--- src/rtl/calc_pkg.sv ---
// rtl/calc_pkg.sv - shared types and constants for the result BCD formatter
package calc_pkg;

   localparam int BCD_DIGIT_WIDTH = 4;

   typedef enum logic [1:0] {
      ST_IDLE    = 2'd0,
      ST_CONVERT = 2'd1,
      ST_DONE    = 2'd2
   } formatter_state_t;

endpackage

--- src/rtl/bcd_digit_adjust.sv ---
// rtl/bcd_digit_adjust.sv - double-dabble add-3 correction for one BCD digit
module bcd_digit_adjust
   import calc_pkg::*;
(
   input  logic [BCD_DIGIT_WIDTH-1:0] i_digit,
   output logic [BCD_DIGIT_WIDTH-1:0] o_digit
);

   // a digit of 5 or more would exceed 9 after the next shift, so pre-correct it
   always_comb begin
      o_digit = i_digit;
      if (i_digit >= BCD_DIGIT_WIDTH'(5)) begin
         o_digit = i_digit + BCD_DIGIT_WIDTH'(3);
      end
   end

endmodule

--- src/rtl/result_bcd_formatter.sv ---
// rtl/result_bcd_formatter.sv - signed ALU result to sign/magnitude BCD for 7-seg display
module result_bcd_formatter
   import calc_pkg::*;
#(
   parameter int DATA_WIDTH = 16,
   parameter int NUM_DIGITS = 5
) (
   input  logic                                  clk,
   input  logic                                  rst_n,
   input  logic [DATA_WIDTH-1:0]                 i_result,
   input  logic                                  i_error,
   input  logic                                  i_valid,
   output logic                                  o_ready,
   output logic [BCD_DIGIT_WIDTH*NUM_DIGITS-1:0] o_data,
   output logic                                  o_error,
   output logic                                  o_data_is_neg,
   output logic                                  o_valid,
   input  logic                                  i_ready
);

   localparam int BCD_WIDTH = BCD_DIGIT_WIDTH * NUM_DIGITS;
   localparam int CNT_WIDTH = $clog2(DATA_WIDTH + 1);

   formatter_state_t      state_q, state_d;
   logic                  sign_q, sign_d;
   logic                  err_q, err_d;
   logic                  ovf_q, ovf_d;
   logic [DATA_WIDTH-1:0] mag_q, mag_d;
   logic [BCD_WIDTH-1:0]  bcd_q, bcd_d;
   logic [CNT_WIDTH-1:0]  cnt_q, cnt_d;
   logic [BCD_WIDTH-1:0]  bcd_adj;
   logic                  res_error;

   for (genvar g = 0; g < NUM_DIGITS; g++) begin : g_adj
      bcd_digit_adjust u_adj (
         .i_digit (bcd_q[g*BCD_DIGIT_WIDTH +: BCD_DIGIT_WIDTH]),
         .o_digit (bcd_adj[g*BCD_DIGIT_WIDTH +: BCD_DIGIT_WIDTH])
      );
   end

   // next-state: capture on accept, one double-dabble step per CONVERT cycle, release on output transfer
   always_comb begin
      state_d = state_q;
      sign_d  = sign_q;
      err_d   = err_q;
      ovf_d   = ovf_q;
      mag_d   = mag_q;
      bcd_d   = bcd_q;
      cnt_d   = cnt_q;
      case (state_q)
         ST_IDLE: begin
            if (i_valid) begin
               sign_d  = i_result[DATA_WIDTH-1];
               // unsigned magnitude keeps the most negative input representable
               mag_d   = i_result[DATA_WIDTH-1] ? (~i_result + DATA_WIDTH'(1)) : i_result;
               err_d   = i_error;
               ovf_d   = 1'b0;
               bcd_d   = '0;
               cnt_d   = '0;
               state_d = i_error ? ST_DONE : ST_CONVERT;
            end
         end
         ST_CONVERT: begin
            bcd_d = {bcd_adj[BCD_WIDTH-2:0], mag_q[DATA_WIDTH-1]};
            mag_d = {mag_q[DATA_WIDTH-2:0], 1'b0};
            // any 1 leaving the top digit means the value does not fit the display
            ovf_d = ovf_q | bcd_adj[BCD_WIDTH-1];
            cnt_d = cnt_q + CNT_WIDTH'(1);
            if (cnt_q == CNT_WIDTH'(DATA_WIDTH - 1)) begin
               state_d = ST_DONE;
            end
         end
         ST_DONE: begin
            if (i_ready) begin
               state_d = ST_IDLE;
            end
         end
         default: state_d = ST_IDLE;
      endcase
   end

   // state and datapath registers
   always_ff @(posedge clk or negedge rst_n) begin
      if (!rst_n) begin
         state_q <= ST_IDLE;
         sign_q  <= 1'b0;
         err_q   <= 1'b0;
         ovf_q   <= 1'b0;
         mag_q   <= '0;
         bcd_q   <= '0;
         cnt_q   <= '0;
      end else begin
         state_q <= state_d;
         sign_q  <= sign_d;
         err_q   <= err_d;
         ovf_q   <= ovf_d;
         mag_q   <= mag_d;
         bcd_q   <= bcd_d;
         cnt_q   <= cnt_d;
      end
   end

   // outputs decode purely from registered state, so they hold while DONE is stalled
   always_comb begin
      res_error     = err_q | ovf_q;
      o_ready       = (state_q == ST_IDLE);
      o_valid       = (state_q == ST_DONE);
      o_error       = o_valid & res_error;
      o_data_is_neg = o_valid & sign_q & ~res_error;
      o_data        = (o_valid && !res_error) ? bcd_q : '0;
   end

endmodule
--- config.mk ---
export PLATFORM = asap7
export DESIGN_NAME = result_bcd_formatter
export DESIGN_NICKNAME = d
export VERILOG_FILES = /design/src/rtl/calc_pkg.sv /design/src/rtl/bcd_digit_adjust.sv /design/src/rtl/result_bcd_formatter.sv
export SDC_FILE = /design/constraint.sdc
export NUM_CORES = 1
export LEC_CHECK = 0
export BUFFER_PORTS_ARGS = -buffer_cell BUFx4_ASAP7_75t_R
export CORE_ASPECT_RATIO = 2
export CORE_MARGIN = 1.2
export CORE_UTILIZATION = 60
export CORNER = BC
export CTS_CLUSTER_DIAMETER = 30
export CTS_CLUSTER_SIZE = 14
export DETAILED_ROUTE_END_ITERATION = 16
export PLACE_DENSITY = 0.84
export SYNTH_ARGS = -nofsm -noshare
export SYNTH_HDL_FRONTEND = slang
export SYNTH_SLANG_ARGS = --single-unit
--- constraint.sdc ---
# times in ps, capacitances in fF
create_clock -name clk -period 435 [get_ports clk]
set_input_delay 65.25 -clock clk [delete_from_list [all_inputs] [get_ports clk]]
set_output_delay 65.25 -clock clk [all_outputs]
set_load 3 [all_outputs]
# After elaboration in Yosys (flattened, before gate mapping)
# Index checks and enable logic that the tools add are counted.
[totals]
wordCells = 59
reg_bits = 46
in_bits = 21
output_inout_bits = 24
[classes]
addsub = 7
bitwise_logic = 7
n_eq_ne = 6
order_cmp = 5
muxes = 20
n_reduce_logical = 7
[ops]
columns = ["operator", "n"]
rows = [
  ["20-bit two-way mux", 2],
  ["20-bit case mux with 2 select lines", 1],
  ["16-bit two-way mux", 2],
  ["16-bit case mux with 2 select lines", 1],
  ["4-bit by 2-bit adder with 4-bit output (second input constant)", 5],
  ["4-bit by 3-bit greater-or-equal comparator with 1-bit output (second input constant)", 5],
  ["4-bit two-way mux", 5],
  ["16-bit by 1-bit adder with 16-bit output (second input constant)", 1],
  ["16-bit inverter", 1],
  ["5-bit case mux with 2 select lines", 1],
  ["2-bit two-way mux", 4],
  ["2-bit case mux with 3 select lines", 1],
  ["5-bit by 1-bit adder with 5-bit output (second input constant)", 1],
  ["5-bit by 4-bit equality test with 1-bit output (second input constant)", 1],
  ["5-bit two-way mux", 1],
  ["2-bit inequality test (second input constant)", 2],
  ["2-bit AND reduction", 2],
  ["1-bit AND", 3],
  ["3-bit AND reduction", 1],
  ["2-bit by 1-bit equality test with 1-bit output (second input constant)", 1],
  ["2-bit equality test (second input constant)", 1],
  ["2-bit logical NOT", 1],
  ["2-bit by 1-bit inequality test with 1-bit output (second input constant)", 1],
  ["1-bit OR", 2],
  ["6 further kinds", 6],
]

# Logic depth before layout (Yosys ltp)
# Gate-level depths: netlist of run 1.
[logic_depth]
ltp_word = 5
ltp_mapped = 8
ltp_nobuf = 5

# Hierarchy
# A second synthesis of run 1 with hierarchy kept.
[unflattened]
cells_unflattened = 314
area_unflattened_um2 = 43.667
[modules_own_cells]
columns = ["module", "area_per_inst_um2", "seq_area_each_um2", "n_inst", "cells_each"]
rows = [
  ["result_bcd_formatter", 37.252, 17.438, 1, 249],
  ["bcd_digit_adjust", 1.283, 0.000, 5, 13],
]

# Worst setup path after synthesis of run 1
# No wires, ideal clock.
[synth_timing]
kind = "reg2out"
startpoint = "reg state_q[0]"
endpoint = "out o_data[0]"
setup_slack_ps = 207.7
path_stages_with_launch = 7
arrival_time_ps = 162.1
required_ps = 369.8
n_path_buf = 3
cell_sequence = "DFFASRHQNx1 -> BUFx3 -> INVx1 -> BUFx2 -> OR3x1 -> BUFx2 -> NOR2x1"
[synth_via]
elab_chain_cells = 3
[synth_lines]
columns = ["element", "line_no", "text"]
rows = [
  ["start: declaration", "result_bcd_formatter.sv:24", "formatter_state_t state_q, state_d;"],
  ["start signal: assignment", "result_bcd_formatter.sv:93", "state_q <= state_d;"],
  ["2-bit equality test", "result_bcd_formatter.sv:107", "o_valid = (state_q == ST_DONE);"],
  ["1-bit logical AND", "result_bcd_formatter.sv:110", "o_data = (o_valid && !res_error) ? bcd_q : '0;"],
  ["20-bit two-way mux", "result_bcd_formatter.sv:110", ""],
  ["end: declaration", "result_bcd_formatter.sv:14", "output logic [BCD_DIGIT_WIDTH*NUM_DIGITS-1:0] o_data,"],
]
# Every way passes these cells.

# Final worst setup path of run 1
[layout_timing]
startpoint = "reg state_q[0]"
endpoint = "out o_data[3]"
# Same word-level chain as after synthesis.

==> results.json, run 1 <==
{
  "startpoint_type": "flip-flop",
  "core_area_um2": 68.3,
  "timing.rr.end": "bcd_q[15]",
  "overflow": 0,
  "r2r_start": "state_q[0]",
  "reg2reg_setup_slack_ps": 177,
  "drive_above_1_share_pct": 28.6,
  "holdCritStartpoint": "i_error",
  "grt_pass1_wl_um": 1300,
  "min_period_ps": 355,
  "dp_slack_ps": 133,
  "seq_area_frac_synth_pct": 40.7,
  "h-tree-depth": 2,
  "rows": 43,
  "placed_area_um2": 49.6,
  "slew-limit-headroom_pct": 47.0,
  "dieArea_um2": 120,
  "timing.final.ws_setup_ps": 80.0,
  "wl_per_cell_um": 1.69,
  "finalHoldViolations": 0,
  "skew_ps": 2.32,
  "final_area_um2": 50.7,
  "n_fill_cell": 374,
  "yosys-top-cells-area": "DFFASRHQNx1 41%, AO21x1 7.7%, NOR2x1 6.1%, OAI22x1 5.4%, XNOR2x2 5.2%",
  "hold_buffers": 0,
  "setup_violations": 0,
  "min_path_cells": 2,
  "report.final.slew_viol_count": 0,
  "cp_max_fo": 21,
  "syn_area_per_cell_um2": 0.142,
  "m3_length_um": 438,
  "nets": 390,
  "wl_m2_um": 230,
  "cts_resized": 0,
  "reg2reg_depth": 5,
  "post-route-drc-count": 0,
  "cp_data_arrival_time_ps": 290,
  "end_kind": "output port",
  "io_buffers": 44,
  "grt_start_max_net_pins": 47,
  "cts.path.max_buffers": 2,
  "rsz0062_at_grt": "false",
  "dr_wl_m4_um": 81,
  "grt_pass1_vias": 2809,
  "critPathRequiredTime_ps": 370,
  "die_h_um": 14.4,
  "clk_pin_slew_ps": 19,
  "clock_latency_ps": 43,
  "min_to": "state_q[0]",
  "clkSinkCount": 46,
  "gp_congestion": 0.477,
  "start_util_pct": 62.8,
  "status": "finished clean",
  "die_x_um": 8.38,
  "cts_root_buf": "BUFx4",
  "critical_path_class": "flip-flop to output port",
  "yosysMostFrequentCell": "DFFASRHQNx1",
  "netlist_area_um2": 42.9,
  "drt-total-wl_um": 769,
  "yosys_warnings": 1,
  "worst_pin_slew_ps": 169,
  "io_pins": 45,
  "numCtsBuffers": 5,
  "leakagePower_nw": 23.7,
  "ys_ff_latch": 46,
  "drtIter0Drc": 27,
  "diodes": 0,
  "powerDensity_mw_per_mm2": 17500,
  "synth.largest_area_cell": "DFFASRHQNx1",
  "post-cts-setup-buffers": 0,
  "synth_flop_cell": "DFFASRHQNx1",
  "synthArstFlopShare_pct": 100,
  "yosysUniqueCellTypes": 28,
  "synthTopCellsByCount": "46 x DFFASRHQNx1, 38 x AO21x1, 30 x NOR2x1",
  "design_power_total_w": 0.000885,
  "setup-tns-final_ps": 0,
  "ir_drop_uv": 10600,
  "cts_tree": "built",
  "drt.antenna.violating_nets": 0,
  "synth_top_area_share_pct": 40.7,
  "dp_hpwl_um": 567,
  "vias": 2984,
  "utilization_pct": 74.2,
  "grt_usage_pct": 8.22,
  "synthToLayoutAreaGrowth_pct": 18.2,
  "viasPerCell": 6.54,
  "maxCapViolations": 0,
  "max_freq_ghz": 2.82,
  "dr.pass1.iters": 4,
  "timing.final.crit_share_pct": 81.6,
  "synth_cells": 303,
  "hp-class": "input port to flip-flop"
}
sequential cells by signal, indices dropped and copies added (netlist names):
register and flops:
err_q 1, mag_q 16, state_q 2, sign_q 1, ovf_q 1, bcd_q 20
cnt_q 5
area by class of cell:
class	instances	area, um^2	area share (%)
timing repair buffer	46	4.67	9.21
inverter	18	0.787	1.55
tap	86	2.51	4.95
multi-input combinational	206	22.2	43.9
tie	46	2.01	3.97
clock buffer	8	1.04	2.04
sequential	46	17.4	34.4
cell usage in the layout (no fill, tap or decap):
cell type    Yosys  layout
OAI22x1         16      16
OR5x1            1       1
XNOR2x2         14      14
OR3x1            9       9
OR4x1            3       3
OA211x2          6       6
BUFx3            4       2
NAND3x1          1       1
AO32x1           7       7
AOI21x1          2       2
NAND2x1         15      15
OAI21x1         16      16
AND2x2           6       6
OR3x4            1       1
OA21x2          15      15
OR5x2            1       1
TIEHIx1          1      46
BUFx8            0       3
OR2x2            3       3
NOR2x1          30      30
DFFASRHQNx1     46      46
OA31x2           1       1
BUFx4            0      49
INVx1           18      18
AO21x1          38      38
XOR2x2           5       5
AOI22x1          2       2
AO221x1          5       5
AND3x1           9       9
critical path, stage by stage, from the launching register on:
cell and delay [ps]:
DFFASRHQNx1 66, INVx1 40, OR3x1 86, NOR2x1 18, BUFx4 24
per-stage QoR:
stage | cells | hold WS, ps
finish | 456 | 30.6
global route | 456 | 29.4
CTS | 456 | 30.3
detailed placement | 448 | 37.8
global placement | 448 | 37.9
floorplan | 348 | 36.5
cell families after synthesis:
group           share of synthesized area [%]
compound gates                           28.1
simple gates                             16.7
buf+inv                                  7.41
flops                                    40.7
xor+xnor                                 7.10
other cells                             0.102
worst max-delay path by stage:
stage / start / endpoint / slack (ps)
after floorplan: state_q[0] / o_data[0] / 208
after global routing: state_q[0] / o_data[17] / 68
final: state_q[0] / o_data[3] / 80
after CTS: state_q[0] / o_data[3] / 83
after global placement: state_q[0] / o_data[2] / 137
after detailed placement: state_q[0] / o_data[3] / 133
routing by layer:
| layer | global-route usage, % | up-vias | part of all wire [%] |
|---|---|---|---|
| M7 | 0 | - | 0 |
| M2 | 15.7 | 1648 | 30 |
| M6 | 0 | 0 | 0 |
| M3 | 18.8 | 183 | 57 |
| M4 | 2.73 | 21 | 11 |
| M5 | 2.35 | 0 | 2.5 |
| M1 | - | 1132 | - |
report_power, final:
| part | internal [W] | switching (W) | total (W) | leakage [nW] |
|---|---|---|---|---|
| combinational | 0.000203 | 0.000224 | 0.000426 | 17.9 |
| sequential | 0.000239 | 0.000109 | 0.000349 | 5.00 |
| clock | 0.0000585 | 0.0000511 | 0.000110 | 0.837 |
| total | 0.000500 | 0.000384 | 0.000885 | 23.7 |
Note: power is estimated with default switching activity, not from simulation.
==> run 2: changes to the inputs <==
--- a/config.mk
+++ b/config.mk
@@ -5,15 +5,16 @@
 export SDC_FILE = /design/constraint.sdc
 export NUM_CORES = 1
 export LEC_CHECK = 0
+export ABC_AREA = 1
 export BUFFER_PORTS_ARGS = -buffer_cell BUFx4_ASAP7_75t_R
 export CORE_ASPECT_RATIO = 2
 export CORE_MARGIN = 1.2
-export CORE_UTILIZATION = 60
+export CORE_UTILIZATION = 53
 export CORNER = BC
 export CTS_CLUSTER_DIAMETER = 30
 export CTS_CLUSTER_SIZE = 14
 export DETAILED_ROUTE_END_ITERATION = 16
-export PLACE_DENSITY = 0.84
+export PLACE_DENSITY = 0.78
 export SYNTH_ARGS = -nofsm -noshare
 export SYNTH_HDL_FRONTEND = slang
 export SYNTH_SLANG_ARGS = --single-unit
==> constraint.sdc (replaced) <==
# times in ps, capacitances in fF
create_clock -name clk -period 320 [get_ports clk]
set_input_delay 48 -clock clk [delete_from_list [all_inputs] [get_ports clk]]
set_output_delay 48 -clock clk [all_outputs]
set_load 3 [all_outputs]
==> run 2 against run 1 <==
Flip-flop and latch count stayed put. Combinational power is 39% higher. Routed wire length is 15% higher.
==> results.json, run 2 <==
{
  "dieArea_um2": 138,
  "worst_pin_slew_ps": 115,
  "yosysMostFrequentCell": "INVx1",
  "io_pins": 45,
  "nets": 460,
  "drive_above_1_share_pct": 21.5,
  "post-route-drc-count": 0,
  "cp_data_arrival_time_ps": 231,
  "drt.antenna.violating_nets": 0,
  "numCtsBuffers": 5,
  "timing.final.crit_share_pct": 87.3,
  "critPathRequiredTime_ps": 272,
  "synth_flop_cell": "DFFASRHQNx1",
  "power_frac_clock_pct": 10.6,
  "finalHoldViolations": 0,
  "multi_input_area_um2": 23.7,
  "cts.path.max_buffers": 2,
  "grt_pass1_wl_um": 1490,
  "cts_root_buf": "BUFx4",
  "ir_drop_uv": 5290,
  "startpoint_type": "flip-flop",
  "core_area_um2": 82.2,
  "status": "finished clean",
  "reg_top3": "bcd_q: 20 flops, mag_q: 16 flops, cnt_q: 5 flops",
  "skew_ps": 3.16,
  "synth_cells": 354,
  "overflow": 0,
  "synthToLayoutAreaGrowth_pct": 18.9,
  "drt-total-wl_um": 887,
  "rsz0062_at_grt": "false",
  "drtIter0Drc": 45,
  "vias": 3201,
  "die_x_um": 8.94,
  "hp-class": "input port to asynchronous set/reset pin",
  "wl_per_cell_um": 1.67,
  "netSwitchingPower_w": 0.000504,
  "yosys_warnings": 1,
  "final_common_cell": "INVx1",
  "slowest_stage": "DFFASRHQNx1",
  "maxCapViolations": 0,
  "setup_violations": 0,
  "grt_start_max_net_pins": 47,
  "max_freq_ghz": 3.58,
  "seqPwrFrac_pct": 36.1,
  "start_util_pct": 55.1,
  "dr.pass1.iters": 2,
  "synthTopCellsByCount": "55 x INVx1, 46 x DFFASRHQNx1, 43 x NAND2x1",
  "leakagePower_nw": 26.0,
  "synth.largest_area_cell": "DFFASRHQNx1",
  "synthArstFlopShare_pct": 100,
  "die_h_um": 15.5,
  "post-cts-setup-buffers": 0,
  "grt_pass1_vias": 3159,
  "ys_ff_latch": 46,
  "io_buffers": 44,
  "syn_area_per_cell_um2": 0.128,
  "yosys-top-cells-area": "DFFASRHQNx1 38%, NAND2x1 8.3%, OAI21x1 8.0%, AO21x1 7.9%, NOR2x1 7.9%",
  "critical_path_class": "flip-flop to output port",
  "setup-tns-final_ps": 0,
  "synth_top_area_share_pct": 38.5,
  "powerDensity_mw_per_mm2": 20700,
  "rows": 47,
  "clk_pin_slew_ps": 19,
  "cp_max_fo": 21,
  "layout_common_cells": "55 x INVx1, 49 x BUFx4, 46 x DFFASRHQNx1, 46 x TIEHIx1, 43 x NAND2x1",
  "end_kind": "output port",
  "report.final.slew_viol_count": 0,
  "power_frac_comb_pct": 53.3,
  "gp_congestion": 0.521,
  "internal_power_w": 0.000609,
  "yosysUniqueCellTypes": 32,
  "utilization_pct": 65.5,
  "p_sw_share_pct": 45.3,
  "seq_area_frac_synth_pct": 38.5,
  "min_period_ps": 279,
  "cp_cell_sequence": "INVx6, OR4x1, BUFx3, NOR2x1, BUFx4",
  "viasPerCell": 6.02,
  "cts_resized": 0,
  "cpPeakStageDelay_ps": 70,
  "diodes": 0,
  "seqCellArea_um2": 17.4,
  "top_register": "bcd_q",
  "slew-limit-headroom_pct": 63.9,
  "hold_buffers": 0,
  "netlist_area_um2": 45.3,
  "clkSinkCount": 46,
  "n_fill_cell": 484,
  "h-tree-depth": 2,
  "cts_tree": "built",
  "dp_hpwl_um": 685,
  "clock_latency_ps": 44,
  "grt_usage_pct": 8.33,
  "largest_reg_flops": 20
}
run 2: changes by cell type after synthesis, sizes merged, moves of 8 or more:
cell   before  now
INV        18   58
NAND2      15   44
BUF        32   13
OAI21      16   31
AND2        6   19
XNOR2      14    1
NOR2       30   42
OA21       15    6
OAI22      16    8
run 2: cell type report:
class | instances | area share (%)
sequential | 46 | 32.4
tie | 46 | 3.73
clock buffer | 6 | 1.27
tap | 94 | 5.09
inverter | 58 | 4.95
multi-input combinational | 236 | 43.9
timing repair buffer | 46 | 8.66
run 2: logic make-up (layout without fill, tap and decap cells):
kind of cell	Yosys count	count (layout)	synth area share (%)
compound gates	111	111	26.4
xor+xnor	8	8	2.83
flops	46	46	38.5
buf+inv	71	110	9.20
other cells	1	46	0.0965
simple gates	117	117	23.0
run 2: through the flow:
stage                     hold WS [ps]  area, um^2  instances  total power [W]  worst slack [ps]
after global placement            38.2        53.2        526         0.000990              68.9
after CTS                         16.1        53.9        532          0.00112              42.4
after global routing              10.0        53.9        532          0.00116              32.1
after detailed placement          38.7        53.2        526          0.00100              66.2
after floorplan                   31.1        47.3        399         0.000947               131
final                             14.2        53.9        532          0.00111              40.7
run 2: critical path, delay by kind of cell (launching register included):
family / cells / cell delay (ps)
buffers and inverters: 3 / 67
and+or+nand+nor: 2 / 40
DFF: 1 / 70
run 2: worst paths after layout:
kind                       startpoint       endpoint  slack, ps  cells past startpoint
min in group clk              i_error     state_q[0]         16                      2
setup / recovery           state_q[0]  o_data_is_neg         41                      5
setup reg to reg           state_q[0]      mag_q[14]         59                      7
max in group asynchronous       rst_n       bcd_q[5]        277                      1
hold / removal                  rst_n      bcd_q[15]         14                      1
hold reg to reg             mag_q[15]       bcd_q[0]         39                      1
run 2: metal layers:
metal	global-route usage (%)	routed length, um	part of all wire, %
M7	0	0	0
M6	0	0	0
M5	2.58	22	2.5
M4	1.66	72	8.1
M3	19.6	519	59
M2	16.1	272	31
run 2: power groups by stage:
| stage | clock network (W) | registers, W | logic, W |
|---|---|---|---|
| 2_1_floorplan | 0 | 0.000389 | 0.000557 |
| 3_3_place_gp | 0 | 0.000407 | 0.000583 |
| 3_5_place_dp | 0 | 0.000408 | 0.000592 |
| 4_1_cts | 0.000119 | 0.000403 | 0.000594 |
| 5_1_grt | 0.000126 | 0.000409 | 0.000622 |
| 6_report | 0.000118 | 0.000402 | 0.000593 |
